File: config.mk
export PLATFORM = ihp-sg13g2
export DESIGN_NAME = rf_access_ctrl
export DESIGN_NICKNAME = d
export VERILOG_FILES = /design/src/rtl/rf_ctrl_pkg.sv /design/src/rtl/rf_rr_arbiter.sv /design/src/rtl/rf_access_ctrl.sv
export SDC_FILE = /design/constraint.sdc
export NUM_CORES = 1
export LEC_CHECK = 0
export BUFFER_PORTS_ARGS = -buffer_cell sg13g2_buf_2
export CORE_MARGIN = 30
export CORE_UTILIZATION = 25
export CTS_CLUSTER_SIZE = 6
export DETAILED_ROUTE_END_ITERATION = 7
export MAX_ROUTING_LAYER = Metal4
export SETUP_SLACK_MARGIN = 0.1
export SLEW_MARGIN = 20
export SYNTH_ARGS = -nofsm -noshare
export SYNTH_HDL_FRONTEND = slang
export SYNTH_SLANG_ARGS = --single-unit
File: constraint.sdc
create_clock -name clk -period 3.2 [get_ports clk]
set_input_delay 0.48 -clock clk [delete_from_list [all_inputs] [get_ports clk]]
set_output_delay 0.48 -clock clk [all_outputs]
set_load 0.02 [all_outputs]
File: src/rtl/rf_ctrl_pkg.sv
// rtl/rf_ctrl_pkg.sv - shared widths and FSM state type for the register-file access controller
package rf_ctrl_pkg;

    localparam int RF_NUM_REGS = 32;
    localparam int RF_ADDR_W   = 5;
    localparam int RF_DATA_W   = 64;

    typedef enum logic {
        ST_INIT,
        ST_RUN
    } rf_ctrl_state_t;

endpackage

File: src/rtl/rf_rr_arbiter.sv
// rtl/rf_rr_arbiter.sv - rotating-priority arbiter: first valid request at or after ptr wins
module rf_rr_arbiter #(
    parameter  int NUM_REQ = 2,
    localparam int IDX_W   = $clog2(NUM_REQ)
) (
    input  logic [NUM_REQ-1:0] req,
    input  logic [IDX_W-1:0]   ptr,
    output logic [NUM_REQ-1:0] gnt,
    output logic [IDX_W-1:0]   idx,
    output logic               any
);

    int cand;

    always_comb begin
        gnt  = '0;
        idx  = '0;
        any  = 1'b0;
        cand = 0;
        for (int k = 0; k < NUM_REQ; k++) begin
            cand = int'(ptr) + k;
            if (cand >= NUM_REQ) begin
                cand = cand - NUM_REQ;
            end
            if (!any && req[cand]) begin
                any       = 1'b1;
                idx       = IDX_W'(cand);
                gnt[cand] = 1'b1;
            end
        end
    end

endmodule

File: src/rtl/rf_access_ctrl.sv
// rtl/rf_access_ctrl.sv - init sweep, shared read arbitration and writeback muxing for register_file
module rf_access_ctrl
    import rf_ctrl_pkg::*;
#(
    parameter  int                NUM_REGS   = RF_NUM_REGS,
    parameter  int                ADDR_W     = RF_ADDR_W,
    parameter  int                DATA_W     = RF_DATA_W,
    parameter  int                NUM_RD_REQ = 2,
    parameter  logic [DATA_W-1:0] INIT_VAL   = '0,
    localparam int                ID_W       = $clog2(NUM_RD_REQ)
) (
    input  logic                         clk,
    input  logic                         reset,
    input  logic [NUM_RD_REQ-1:0]        rd_req_valid,
    output logic [NUM_RD_REQ-1:0]        rd_req_ready,
    input  logic [NUM_RD_REQ*ADDR_W-1:0] rd_req_addr0,
    input  logic [NUM_RD_REQ*ADDR_W-1:0] rd_req_addr1,
    input  logic [NUM_RD_REQ*2-1:0]      rd_req_mask,
    output logic                         rd_rsp_valid,
    output logic [ID_W-1:0]              rd_rsp_id,
    output logic [DATA_W-1:0]            rd_rsp_data0,
    output logic [DATA_W-1:0]            rd_rsp_data1,
    input  logic                         wb0_valid,
    input  logic [ADDR_W-1:0]            wb0_addr,
    input  logic [DATA_W-1:0]            wb0_data,
    input  logic                         wb1_valid,
    output logic                         wb1_ready,
    input  logic [ADDR_W-1:0]            wb1_addr,
    input  logic [DATA_W-1:0]            wb1_data,
    output logic                         init_busy,
    output logic [1:0]                   rf_read_en,
    output logic [ADDR_W-1:0]            rf_raddr_0,
    output logic [ADDR_W-1:0]            rf_raddr_1,
    output logic                         rf_write_en,
    output logic [ADDR_W-1:0]            rf_waddr,
    output logic [DATA_W-1:0]            rf_wdata,
    input  logic [DATA_W-1:0]            rf_rdata_0,
    input  logic [DATA_W-1:0]            rf_rdata_1
);

    localparam logic [ADDR_W-1:0] LAST_REG = ADDR_W'(NUM_REGS - 1);
    localparam logic [ID_W-1:0]   LAST_REQ = ID_W'(NUM_RD_REQ - 1);

    rf_ctrl_state_t    state_q, state_d;
    logic [ADDR_W-1:0] init_cnt_q, init_cnt_d;
    logic [ID_W-1:0]   ptr_q, ptr_d;
    logic              rsp_valid_q, rsp_valid_d;
    logic [ID_W-1:0]   rsp_id_q, rsp_id_d;
    logic [DATA_W-1:0] rsp_data0_q, rsp_data0_d;
    logic [DATA_W-1:0] rsp_data1_q, rsp_data1_d;

    logic                  run;
    logic [NUM_RD_REQ-1:0] arb_req, arb_gnt;
    logic [ID_W-1:0]       win_idx;
    logic                  win_any;
    logic [ADDR_W-1:0]     win_addr0, win_addr1;
    logic [1:0]            win_mask;
    logic                  wr_en;
    logic [ADDR_W-1:0]     wr_addr;
    logic [DATA_W-1:0]     wr_data;

    assign run       = !reset && (state_q == ST_RUN);
    assign init_busy = reset || (state_q == ST_INIT);
    assign arb_req   = run ? rd_req_valid : '0;

    rf_rr_arbiter #(.NUM_REQ(NUM_RD_REQ)) u_arb (
        .req (arb_req),
        .ptr (ptr_q),
        .gnt (arb_gnt),
        .idx (win_idx),
        .any (win_any)
    );

    assign win_addr0 = rd_req_addr0[int'(win_idx)*ADDR_W +: ADDR_W];
    assign win_addr1 = rd_req_addr1[int'(win_idx)*ADDR_W +: ADDR_W];
    assign win_mask  = rd_req_mask[int'(win_idx)*2 +: 2];

    assign rd_req_ready = arb_gnt;
    assign wb1_ready    = run && !wb0_valid;
    assign rf_read_en   = win_any ? win_mask : 2'b00;
    assign rf_raddr_0   = win_any ? win_addr0 : '0;
    assign rf_raddr_1   = win_any ? win_addr1 : '0;

    // Init sweep owns the write port; in RUN the ALU writeback beats the MEM one.
    always_comb begin
        wr_en   = 1'b0;
        wr_addr = '0;
        wr_data = '0;
        if (!reset) begin
            if (state_q == ST_INIT) begin
                wr_en   = 1'b1;
                wr_addr = init_cnt_q;
                wr_data = INIT_VAL;
            end else if (wb0_valid) begin
                wr_en   = 1'b1;
                wr_addr = wb0_addr;
                wr_data = wb0_data;
            end else if (wb1_valid) begin
                wr_en   = 1'b1;
                wr_addr = wb1_addr;
                wr_data = wb1_data;
            end
        end
    end

    assign rf_write_en = wr_en;
    assign rf_waddr    = wr_addr;
    assign rf_wdata    = wr_data;

    always_comb begin
        state_d    = state_q;
        init_cnt_d = init_cnt_q;
        if (state_q == ST_INIT) begin
            init_cnt_d = init_cnt_q + 1'b1;
            if (init_cnt_q == LAST_REG) begin
                state_d    = ST_RUN;
                init_cnt_d = '0;
            end
        end
    end

    // A same-cycle write to a granted operand address wins over the stale array read.
    always_comb begin
        ptr_d       = ptr_q;
        rsp_valid_d = win_any;
        rsp_id_d    = win_any ? win_idx : '0;
        rsp_data0_d = '0;
        rsp_data1_d = '0;
        if (win_any) begin
            ptr_d = (win_idx == LAST_REQ) ? '0 : win_idx + 1'b1;
            if (win_mask[0]) begin
                rsp_data0_d = (wr_en && wr_addr == win_addr0) ? wr_data : rf_rdata_0;
            end
            if (win_mask[1]) begin
                rsp_data1_d = (wr_en && wr_addr == win_addr1) ? wr_data : rf_rdata_1;
            end
        end
    end

    always_ff @(posedge clk) begin
        if (reset) begin
            state_q     <= ST_INIT;
            init_cnt_q  <= '0;
            ptr_q       <= '0;
            rsp_valid_q <= 1'b0;
            rsp_id_q    <= '0;
            rsp_data0_q <= '0;
            rsp_data1_q <= '0;
        end else begin
            state_q     <= state_d;
            init_cnt_q  <= init_cnt_d;
            ptr_q       <= ptr_d;
            rsp_valid_q <= rsp_valid_d;
            rsp_id_q    <= rsp_id_d;
            rsp_data0_q <= rsp_data0_d;
            rsp_data1_q <= rsp_data1_d;
        end
    end

    assign rd_rsp_valid = rsp_valid_q;
    assign rd_rsp_id    = rsp_id_q;
    assign rd_rsp_data0 = rsp_data0_q;
    assign rd_rsp_data1 = rsp_data1_q;

endmodule
---- Word level (Yosys, flattened, before mapping) ----
Index checks and enable logic that the tools add are counted.
storage, ports and cells
  register bits ........................... 137
  bits of input ports ..................... 296
  output and inout bits ................... 216
  logic and storage cells ................. 84
cells by class
  add/subtract/negate cells ............... 5
  multiply operators ...................... 1
  magnitude comparators ................... 6
  equal/unequal tests ..................... 3
  shifts and indexed selects .............. 3
  mux-type cells .......................... 40
  bitwise operators ....................... 5
  reductions and logical operators ........ 14
operators by type and width
  kind                                                                                   number
  64-bit 2-to-1 mux                                                                      6
  32-bit by 1-bit greater-or-equal comparator with 1-bit output (second input constant)  2
  32-bit by 3-bit less-than comparator with 1-bit output (second input constant)         2
  32-bit 2-to-1 mux                                                                      2
  5-bit 2-to-1 mux                                                                       7
  32-bit by 3-bit greater-or-equal comparator with 1-bit output (second input constant)  1
  10-bit by 32-bit variable part select with 5-bit output                                1
  32-bit by 3-bit subtractor with 32-bit output (second input constant)                  1
  1-bit 2-to-1 mux                                                                       19
  5-bit == test                                                                          2
  10-bit by 5-bit variable part select with 5-bit output                                 1
  2-bit 2-to-1 mux                                                                       4
  1-bit logical AND                                                                      7
  3-bit OR reduction                                                                     2
  5-bit by 1-bit adder with 5-bit output (second input constant)                         1
  5-bit == test (second input constant)                                                  1
  1-bit by 3-bit multiplier with 4-bit output (second input constant)                    1
  1-bit NOT                                                                              4
  4-bit by 3-bit variable part select with 2-bit output                                  1
  1-bit zero test                                                                        3
  1-bit by 2-bit subtractor with 3-bit output (second input constant)                    1
  1-bit by 1-bit adder with 2-bit output (second input constant)                         1
  1-bit demux with 1-bit select                                                          2
  1-bit by 2-bit greater-or-equal comparator with 1-bit output (second input constant)   1
  other kinds (4)                                                                        4

---- Depth between registers and ports, before layout ----
Gate-level depths: netlist of the first run.
  depth in word-level cells ............... 15
  gate-level depth with buffers ........... 13
  gate-level depth less buffers ........... 8

---- Modules after synthesis ----
Synthesis of the first run repeated with hierarchy kept, for this count alone.
unflattened totals
  cells, all modules ...................... 898
  area, all modules ....................... 14850.2 sq um
modules (own cells, without submodules)
  module          times used  cells an instance  area each (sq um)  sequential area each (sq um)
  rf_access_ctrl  1           892                14801.2            6711.5
  rf_rr_arbiter   1           6                  49.0               0.0

---- Worst setup path before layout of the first run ----
Ideal clock, no wire load.
  path kind ............................... input-to-output
  start point ............................. in rd_req_valid[0]
  end point ............................... out rf_read_en[0]
  arrival time ............................ 1393 ps
  required time ........................... 2720 ps
  path slack .............................. 1327 ps
  cell stages on the path ................. 9
  path buffers ............................ 5
  cells stage by stage .................... nand2b_1 > and3_1 > buf_8 > buf_8 > a22oi_1 > buf_1 > buf_1 > buf_1 > inv_1
between the ends
  word-level cells in the longest chain between the ends .. 10
  elaborated cells on any way between the ends .. 15
  those cells by class .................... shift: 1; mux: 12; reduce/logical: 2
RTL lines
  element                                                  RTL line              source
  from (decl)                                              rf_access_ctrl.sv:14  input logic [NUM_RD_REQ-1:0] rd_req_valid,
  2-bit 2-to-1 mux *                                       rf_access_ctrl.sv:64  assign arb_req = run ? rd_req_valid : '0;
  1-bit 2-to-1 mux (implied by the code) (3 in series)     rf_rr_arbiter.sv:25   if (!any && req[cand]) begin
  1-bit 2-to-1 mux                                         rf_rr_arbiter.sv:25
  1-bit zero test                                          rf_rr_arbiter.sv:25
  1-bit logical AND                                        rf_rr_arbiter.sv:25
  1-bit 2-to-1 mux *                                       rf_rr_arbiter.sv:25
  named net u_arb.idx                                      rf_rr_arbiter.sv:9    output logic [IDX_W-1:0] idx,
  4-bit by 3-bit variable part select with 2-bit output *  rf_access_ctrl.sv:76  assign win_mask = rd_req_mask[int'(win_idx)*2 +: 2];
  2-bit 2-to-1 mux *                                       rf_access_ctrl.sv:80  assign rf_read_en = win_any ? win_mask : 2'b00;
  to (decl)                                                rf_access_ctrl.sv:31  output logic [1:0] rf_read_en,
Mark *: on every way through the listed nets, which the timed path passes. The rest lies on a longest branch. The select of a mux whose other input is x is not followed.

---- Worst setup path after layout of the first run ----
  start point ............................. reg state_q
  end point ............................... reg rsp_data0_q[43], in the netlist rd_rsp_data0[43]
between the ends
  word-level cells in the longest chain between the ends .. 14
  elaborated cells on any way between the ends .. 29
  those cells by class .................... mul: 1; eq/ne: 1; shift: 2; mux: 18; bitwise: 2; reduce/logical: 5
RTL lines
  element                                                  RTL line               source
  from (decl)                                              rf_access_ctrl.sv:44   rf_ctrl_state_t state_q, state_d;
  from (signal assigned)                                   rf_access_ctrl.sv:150  state_q <= state_d;
  1-bit logical AND                                        rf_access_ctrl.sv:62   assign run = !reset && (state_q == ST_RUN);
  2-bit 2-to-1 mux                                         rf_access_ctrl.sv:64
  1-bit 2-to-1 mux (implied by the code) (3 in series)     rf_rr_arbiter.sv:25
  1-bit 2-to-1 mux                                         rf_rr_arbiter.sv:25
  1-bit zero test                                          rf_rr_arbiter.sv:25
  1-bit logical AND                                        rf_rr_arbiter.sv:25
  1-bit 2-to-1 mux                                         rf_rr_arbiter.sv:25
  1-bit by 3-bit multiplier with 4-bit output              rf_access_ctrl.sv:74   assign win_addr0 = rd_req_addr0[int'(win_idx)*ADDR_W +: ADDR_W];
  10-bit by 32-bit variable part select with 5-bit output  rf_access_ctrl.sv:74
  5-bit == test                                            rf_access_ctrl.sv:132  rsp_data0_d = (wr_en && wr_addr == win_addr0) ? wr_data : rf_rdata_0;
  1-bit logical AND                                        rf_access_ctrl.sv:132
  64-bit 2-to-1 mux                                        rf_access_ctrl.sv:132
  to (signal assigned)                                     rf_access_ctrl.sv:155  rsp_data0_q <= rsp_data0_d;
  to (decl)                                                rf_access_ctrl.sv:49   logic [DATA_W-1:0] rsp_data0_q, rsp_data0_d;
Several ways; a longest one is shown, not always the timed one. The select of a mux whose other input is x is not followed.
A chain may end at the register's enable or synchronous reset.

==> results of run 1 <==
power groups by stage:
stage,logic [uW],clock network [uW],registers (uW)
after floorplan,192,0,2340
after global placement,348,0,2350
after global routing,393,2280,2320
after detailed placement,356,0,2350
final,361,2160,2330
after CTS,357,2200,2330
cell type report:
class / instances / area [sq um] / share of cell area [%]
flip-flops and latches: 137 / 6711 / 28.81
inverters: 70 / 381.0 / 1.636
clock inverters: 9 / 48.99 / 0.2103
multi-input cells: 747 / 7593 / 32.60
clock buffers: 49 / 1504 / 6.457
tie cells: 137 / 994.3 / 4.269
repair buffers: 694 / 6060 / 26.02
sequential cells by signal, indices dropped and copies added, names as in the netlist:
signal	flops
rd_rsp_data0	64
rd_rsp_data1	64
init_cnt_q	5
ptr_q	1
rd_rsp_id	1
rd_rsp_valid	1
state_q	1
cell usage after synthesis, types with 17 or more instances:
cell type,number,area (sq um)
a21o_1,19,241.3
a22oi_1,53,575.0
buf_1,82,595.1
buf_8,17,401.0
dfrbpq_1,137,6711
inv_1,70,381.0
nand2_1,150,1089
nand2b_1,48,435.5
nand3b_1,18,228.6
nor2b_1,134,1216
o21ai_1,133,1207
or4_1,128,1858
worst max-delay path, stage by stage (launching register included):
cell and delay (ns):
dfrbpq_1 0.27, nor2b_2 0.21, and3_1 0.27, buf_1 0.26
mux2_1 0.24, xor2_1 0.10, nand4_1 0.17, buf_4 0.14
buf_1 0.18, buf_1 0.16, buf_1 0.16, or4_1 0.22
nand2_1 0.04
kinds of logic (layout without fill, tap and decap cells):
group	count (synthesis)	after routing	synth area share [%]
and+or+nand+nor	511	511	32.09
AOI/OAI and AO/OA	212	212	13.08
buffers and inverters	190	822	10.30
DFF	137	137	42.07
xor gates and xnor gates	14	14	1.274
muxes	10	10	1.137
other	1	137	0.04549
cell usage in the layout, fill, tap and decap left out, types with 3 or more instances in the layout:
cell        n
nand4_1     3
a21oi_1     7
o21ai_1   133
xnor2_1     9
buf_4       9
a21o_1     19
inv_1      79
nand2_1   150
nand3b_1   18
xor2_1      5
nor2b_1   134
buf_8      34
nor2_1     12
buf_16     16
a22oi_1    53
mux2_1     10
and2_1     12
buf_1     165
nand2b_1   48
or4_1     128
tiehi     137
buf_2     519
dfrbpq_1  137
metal layers:
layer   global-route usage (%)  vias up
Metal5                       -        -
Metal4                  0.1825        0
Metal3                   14.56      285
Metal2                   20.18     4691
Metal1                       -     5144
how the worst min path moves through the flow:
stage | startpoint | endpoint | slack [ns]
after floorplan | ptr_q$_SDFFE_PP0P_ | ptr_q$_SDFFE_PP0P_ | 0.29
after detailed placement | ptr_q$_SDFFE_PP0P_ | ptr_q$_SDFFE_PP0P_ | 0.32
after CTS | rd_req_valid[1] | rd_rsp_id$_SDFF_PP0_ | 0.25
after global placement | ptr_q$_SDFFE_PP0P_ | ptr_q$_SDFFE_PP0P_ | 0.31
final | rd_req_valid[1] | rd_rsp_id$_SDFF_PP0_ | 0.29
after global routing | rd_req_valid[1] | rd_rsp_id$_SDFF_PP0_ | 0.25
stage by stage:
| step | utilization, % | area, sq um | total power, uW |
|---|---|---|---|
| global route | 37.05 | 23290 | 4994 |
| global placement | 34.58 | 21740 | 2693 |
| floorplan | - | 16940 | 2537 |
| finish | 37.05 | 23290 | 4851 |
| detailed placement | 34.58 | 21740 | 2701 |
| CTS | 37.05 | 23290 | 4882 |
==> summary.md, run 1 <==
| Metric | Value |
|---|---|
| CP endpoint | `rd_rsp_data0[43]$_SDFF_PP0_` |
| Clock latency on the worst-skew pair | `0.37 ns` |
| Ys flop type | `dfrbpq_1` |
| Max-fanout violation count | `1` |
| DRC viols | `0` |
| Synth cell types | `26` |
| Post-route Metal2 wirelength | `between 30 and 40 mm` |
| CP endpoint kind | `flop` |
| Vias | `10.12k` |
| CTS sink count | `137` |
| Synthesized area | `~16000 sq um` |
| Dpl ws | `0.4896 ns` |
| Share of cells above drive strength 1 | `31.42%` |
| Syn avg cell area | `14.84 sq um` |
| Post-Layout Cell Count | `around 1.8k` |
| PostCTS Resize Cnt | `0` |
| Failing checks | `max-fanout violations` |
| Antenna cells | `0` |
| Port Buf Inserts | `around 510` |
| Dpl hpwl | `57.07 mm` |
| Clk pwr share | `44.6%` |
| Final hold viol count | `0` |
| Required time worst endpoint | `3.45 ns` |
| Pleak | `2.608 uW` |
| Die width | `312.6 microns` |
| RSZ-0062 raised after global routing | `no` |
| Synth warn | `1` |
| Max-cap viol count | `0` |
| DRT iter0 DRCs | `570` |
| Core area | `62870 sq um` |
| Setup violations, final | `0` |
| First-pass GRT wire length | `about 90 mm` |
| Root Driver | `buf_8` |
| Power Internal | `4002 uW` |
| Top Metal Used | `Metal4` |
| Worst Hold Depth | `2` |
| Largest net degree at the start of global routing | `17` |
| Fmax | `395.7 MHz` |
| Maximum VDD drop | `~12 mV` |
| Sum Neg Setup Slack | `0 ns` |
| DIE AREA | `~98000 sq um` |
| Fin nets | `between 2k and 2.5k` |
| R2r worst-path depth | `12` |
| Vias in the first global route | `10.31k` |
| Yosys reg bits | `137` |
| TritonCTS Buffers | `49` |
| Sequential share of power | `47.9%` |
| CP Class | `flop to flop` |
| Cells after synthesis | `1075` |
| # IOs | `512` |
| Floorplan row count | `66` |
| Worst Hold Slack | `0.2884 ns` |
| Combinational power share | `7.4%` |
| Slew margin rel. | `71.07%` |
| Via density | `5.491` |
| Slew of the pin with the lowest slew margin | `0.7254 ns` |
| Crit. Startpoint | `state_q$_SDFF_PP0_` |
| CTS H-Tree Depth | `5` |
| Hold buffers post-CTS | `0` |
| Flop-to-flop setup slack | `0.67 ns` |
| Pwr per Cell Area | `208.3 nW/um^2` |
| Status | `complete, but fails checks` |
| Final period util | `78.97%` |
| Drt total wl | `66.30 mm` |
| Final worst slack | `0.6729 ns` |
| DRT antenna net count | `0` |
| Well-Tap Cells | `0` |
| Initial Utilization | `25.38%` |
| DP Cell Count | `1785` |
| Number of setup buffers added after CTS | `0` |
| Area Overhead vs Synth | `45.99%` |
| Drt pass-1 iters | `5` |
| Metal4 wire len | `about 2.2 mm` |
| Arr. time, crit path | `2.78 ns` |
| CTS tree | `done` |
| CP max FO | `8` |
| Die height | `312.6 microns` |
| Minimum clock period | `2.527 ns` |
| Critical Path Source Type | `flop` |
| Worst hold path class | `input pin to flop` |
| Psw | `approximately 850 uW` |
| Setup Skew | `0.007124 ns` |
| Wirelength per Cell | `35.98 microns` |
| Final Max Slew Viols | `0` |
| Antenna violations before repair | `0` |
| CTS max path bufs | `3` |
| Routability Congestion | `0.8049` |
| Routed wl Metal3 | `a little over 30 mm` |
| Seq/Total Area, Yosys | `42.07%` |
| Remaining Overflow, GRT | `0` |
| Reg2reg start | `state_q$_SDFF_PP0_` |
| Total GRT Usage | `11.87%` |
| R2r endpoint | `rd_rsp_data0[43]$_SDFF_PP0_` |
| Switch share | `17.45%` |
| Filler cells | `4108` |
| Clock slew seen by the registers of the worst setup and hold paths | `approximately 0.030 ns` |
Power figures use the tool's default switching activity.
==> inputs of run 2 (changes only) <==
- clock period: 3.2 -> 2.4 ns (I/O delays scaled with it)
==> summary.md, run 2 (synthesized netlist as in run 1, its figures left out) <==
| Metric | Value |
|---|---|
| Required time worst endpoint | `between 2 and 2.5 ns` |
| Fmax | `463.0 MHz` |
| CP max stage delay | `0.26 ns` |
| Die height | `312.6 microns` |
| Combinational power share | `7.6%` |
| Dpl hpwl | `56.33 mm` |
| Clk pwr share | `44.4%` |
| Arr. time, crit path | `1.80 ns` |
| Maximum VDD drop | `7.828 mV` |
| CP Class | `flop to output pin` |
| Worst path slowest cell | `dfrbpq_1` |
| Pleak | `2.597 uW` |
| DRT iter0 DRCs | `589` |
| Routed wl Metal3 | `29.84 mm` |
| RSZ-0062 raised after global routing | `yes` |
| Final hold viol count | `0` |
| Slew margin rel. | `88.02%` |
| Initial Utilization | `25.38%` |
| CP cell instances | `nor2b_2, buf_2, buf_2, buf_1, nand2b_1, inv_1, buf_2` |
| CTS max path bufs | `3` |
| CP max FO | `8` |
| Post-route Metal2 wirelength | `around 33 mm` |
| Status | `complete, but fails checks` |
| Crit. Startpoint | `state_q$_SDFF_PP0_` |
| Remaining Overflow, GRT | `0` |
| Fin nets | `~2.1k` |
| Worst Hold Slack | `0.1760 ns` |
| Drt total wl | `65.18 mm` |
| CP endpoint kind | `output pin` |
| Top Metal Used | `Metal4` |
| Hold buffers post-CTS | `0` |
| Cell repeated most along the worst path | `buf_2` |
| R2r worst-path depth | `12` |
| Max-fanout violation count | `1` |
| Final Max Slew Viols | `0` |
| Die width | `312.6 microns` |
| Floorplan row count | `between 60 and 70` |
| Via density | `5.473` |
| Vias | `approximately 10k` |
| Vias in the first global route | `approximately 10k` |
| Routability Congestion | `around 0.8` |
| First-pass GRT wire length | `88.44 mm` |
| Antenna cells | `0` |
| Final period util | `89.99%` |
| Antenna violations before repair | `0` |
| Hold path start | `rd_req_valid[1]` |
| Slew of the pin with the lowest slew margin | `~0.30 ns` |
| DRC viols | `0` |
| Core area | `62870 sq um` |
| DIE AREA | `97740 sq um` |
| Clock slew seen by the registers of the worst setup and hold paths | `0.03 ns` |
| Pwr per Cell Area | `275.5 nW/um^2` |
| Well-Tap Cells | `0` |
| TritonCTS Buffers | `49` |
| CTS sink count | `around 140` |
| Minimum clock period | `about 2.2 ns` |
| Critical Path Source Type | `flop` |
| Total GRT Usage | `11.68%` |
| Top delay family on crit path | `buffers and inverters` |
| Sequential share of power | `roughly 48%` |
| Switch share | `17.21%` |
| Flop-to-flop setup slack | `0.25 ns` |
| Sum Neg Setup Slack | `0 ns` |
| Worst hold path class | `input pin to flop` |
| Wirelength per Cell | `35.27 microns` |
| Most common cell after layout, fill and taps aside | `buf_2` |
| Psw | `1112 uW` |
| DRT antenna net count | `0` |
| Failing checks | `max-fanout violations` |
| R2r endpoint | `rd_rsp_data1[15]$_SDFF_PP0_` |
| Largest net degree at the start of global routing | `17` |
| Setup Skew | `0.007490 ns` |
| CTS tree | `done` |
| Power Internal | `5347 uW` |
| Hold Path End | `rd_rsp_id$_SDFF_PP0_` |
| Area Overhead vs Synth | `46.99%` |
| Worst Hold Depth | `2` |
| Port Buf Inserts | `between 500 and 600` |
| # IOs | `512` |
| Max-cap viol count | `0` |
| Share of cells above drive strength 1 | `approximately 33%` |
| Drt pass-1 iters | `5` |
| Reg2reg start | `state_q$_SDFF_PP0_` |
| Root Driver | `buf_8` |
| Setup violations, final | `0` |
| Crit path buffers/inverters | `5` |
| CTS H-Tree Depth | `5` |
| Metal4 wire len | `between 2 and 3 mm` |
| Commonest non-fill, non-tap cells in the layout | `buf_2, nand2_1, buf_1` |
| Clock latency on the worst-skew pair | `roughly 0.38 ns` |
[run 2: worst max path at each step]
stage                                  endpoint  cells after the start  slack (ns)
finish                             rf_wdata[40]                      7        0.24
global route                       rf_wdata[46]                      7        0.04
CTS                 rd_rsp_data1[15]$_SDFF_PP0_                     11        0.13
detailed placement  rd_rsp_data1[49]$_SDFF_PP0_                     12        0.05
global placement    rd_rsp_data1[14]$_SDFF_PP0_                     11        0.08
floorplan           rd_rsp_data0[57]$_SDFF_PP0_                     11        0.66
[run 2: what timing repair did]
action | in CTS | in global routing
pin swaps | 0 | 1
resized for setup | 2 | 5
setup buffers | 0 | 1
endpoints found under the setup margin | 10 | 90
[run 2: power groups by stage]
stage | clock network (uW) | registers (uW) | logic, uW
CTS | 2910 | 3100 | 484
global placement | 0 | 3130 | 473
detailed placement | 0 | 3130 | 482
floorplan | 0 | 3130 | 256
global route | 3020 | 3100 | 532
finish | 2870 | 3100 | 491
[run 2: layout make-up]
cell class / count / area, sq um
clock buffer: 49 / 1504
tie: 137 / 994.3
sequential: 137 / 6711
timing repair buffer: 699 / 6214
inverter: 70 / 381.0
multi-input combinational: 747 / 7599
fill: 4124 / 39420
clock inverter: 9 / 48.99
[run 2: through the flow]
stage / area [sq um] / setup slack, ns / instances / total power, uW / utilization (%)
after floorplan: 16940 / 0.6568 / 1211 / 3383 / -
after global placement: 21870 / 0.07802 / 1789 / 3600 / 34.79
after detailed placement: 21870 / 0.05285 / 1789 / 3609 / 34.79
after CTS: 23430 / 0.1331 / 1847 / 6493 / 37.26
after global routing: 23450 / 0.04153 / 1848 / 6650 / 37.30
final: 23450 / 0.2402 / 1848 / 6462 / 37.30
[run 2: per-layer routing]
layer	vias to the layer above	global-route usage (%)
Metal1	5159	-
Metal3	265	14.00
Metal4	0	0.4910
Metal2	4691	19.95
Metal5	-	-
==> inputs of run 3 (changes only) <==
- CORE_ASPECT_RATIO: unset -> 0.9
==> summary.md, run 3 (synthesized netlist as in run 1, its figures left out) <==
| Metric | Value |
|---|---|
| Power Internal | `5343 uW` |
| Largest net degree at the start of global routing | `17` |
| Failing checks | `max-fanout violations` |
| CP Class | `input pin to output pin` |
| First-pass GRT wire length | `88.50 mm` |
| Max-cap viol count | `0` |
| Initial Utilization | `25.20%` |
| Via density | `5.475` |
| Worst hold path class | `input pin to flop` |
| Antenna violations before repair | `0` |
| FF/Latch Area | `6711 sq um` |
| CP max FO | `8` |
| Share of cells above drive strength 1 | `32.13%` |
| Clock latency on the worst-skew pair | `between 0.3 and 0.4 ns` |
| CP max stage delay | `0.20 ns` |
| Critical Path Source Type | `input pin` |
| Filler cells | `4147` |
| Total GRT Usage | `11.67%` |
| Setup Skew | `0.006373 ns` |
| Fin nets | `2150` |
| Antenna cells | `0` |
| Pleak | `approximately 2.6 uW` |
| Well-Tap Cells | `0` |
| Floorplan row count | `63` |
| Switch share | `between 10% and 20%` |
| Final worst slack | `0.2959 ns` |
| DRC viols | `0` |
| Root Driver | `buf_8` |
| Worst path slowest cell | `buf_1` |
| DRT antenna net count | `0` |
| Vias | `10.19k` |
| Pwr per Cell Area | `274.2 nW/um^2` |
| Drt total wl | `between 60 and 70 mm` |
| Die width | `326.3 microns` |
| RSZ-0062 raised after global routing | `no` |
| Fmax | `~480 MHz` |
| Most common cell after layout, fill and taps aside | `buf_2` |
| DRT iter0 DRCs | `583` |
| CP cell instances | `buf_2, buf_1, buf_1, buf_2, buf_1, buf_1, a22oi_1, nand2b_1, inv_1, buf_2` |
| CP endpoint kind | `output pin` |
| Power, Total | `6452 uW` |
| CTS H-Tree Depth | `5` |
| Drt pass-1 iters | `4` |
| Final Max Slew Viols | `0` |
| TritonCTS Buffers | `49` |
| Arr. time, crit path | `1.74 ns` |
| Required time worst endpoint | `slightly above 2 ns` |
| Final period util | `87.67%` |
| Area Overhead vs Synth | `47.45%` |
| Clk pwr share | `44.4%` |
| Final hold viol count | `0` |
| Max-fanout violation count | `1` |
| Dpl ws | `0.2062 ns` |
| Sequential share of power | `48.1%` |
| Commonest non-fill, non-tap cells in the layout | `buf_2, buf_1, nand2_1` |
| Area of the multi-input gates | `about 7600 sq um` |
| # IOs | `512` |
| CTS tree | `done` |
| Wirelength per Cell | `~35 microns` |
| Core area | `63330 sq um` |
| Remaining Overflow, GRT | `0` |
| DIE AREA | `slightly below 100000 sq um` |
| CTS sink count | `137` |
| Combinational power share | `7.6%` |
| Sum Neg Setup Slack | `0 ns` |
| Clock slew seen by the registers of the worst setup and hold paths | `around 0.030 ns` |
| Dpl hpwl | `56.71 mm` |
| Hold buffers post-CTS | `0` |
| Psw | `1106 uW` |
| Routability Congestion | `0.7956` |
| Cell repeated most along the worst path | `buf_1` |
| Die height | `around 300 microns` |
| Maximum VDD drop | `~5.1 mV` |
| Vias in the first global route | `10.19k` |
| Port Buf Inserts | `about 510` |
| Slew margin rel. | `86.56%` |
| CTS max path bufs | `3` |
| Status | `complete, but fails checks` |
| Slew of the pin with the lowest slew margin | `0.3369 ns` |
| Setup violations, final | `0` |
| Minimum clock period | `2.104 ns` |
==> run 3: final cells by class <==
type	count	area share [%]
Multi-Input combinational cell	747	32.29
Sequential cell	137	28.53
Timing Repair Buffer	712	26.74
Clock buffer	49	6.393
Tie cell	137	4.226
Inverter	70	1.619
Clock inverter	9	0.2082
==> run 3: worst paths after layout <==
kind	cells past startpoint	startpoint	slack, ns	endpoint
min reg2reg	2	init_cnt_q[0]$_SDFFE_PP0N_	0.33	init_cnt_q[0]$_SDFFE_PP0N_
min	2	rd_req_valid[1]	0.18	rd_rsp_id$_SDFF_PP0_
max reg2reg	11	state_q$_SDFF_PP0_	0.36	rd_rsp_data1[10]$_SDFF_PP0_
max	10	wb0_valid	0.30	rf_wdata[33]
==> run 3: what timing repair did <==
action / in CTS / in global routing
gates resized for setup: 3 / 5
pin swaps: 1 / 0
setup buffers: 3 / 0
endpoints found under the hold margin: 0 / 0
endpoints found under the setup margin: 19 / 27
==> run 3: critical path, delay by kind of cell <==
family | cells | cell delay [ns]
AOI/OAI and AO/OA | 1 | 0.11
buffers and inverters | 8 | 1.10
and+or+nand+nor | 1 | 0.18
==> run 3: stage by stage <==
step,instance area (sq um),std cells,hold WS (ns),utilization (%)
after global placement,21930,1800,0.3175,34.63
final,23530,1861,0.1845,37.15
after CTS,23520,1861,0.1509,37.14
after global routing,23530,1861,0.1488,37.15
after detailed placement,21930,1800,0.3237,34.63
after floorplan,16940,1211,0.2916,-
==> run 3: power groups by stage <==
stage / sequential [uW] / clock (uW) / combinational [uW]
global placement: 3130 / 0 / 472
finish: 3100 / 2860 / 487
global route: 3100 / 3010 / 530
CTS: 3100 / 2910 / 483
floorplan: 3130 / 0 / 256
detailed placement: 3130 / 0 / 482
==> run 3: routing by layer <==
layer   track usage (%)  wire length, microns
Metal2            19.53                 32960
Metal5                -                     0
Metal4           0.3523                  1869
Metal3            14.39                 30780
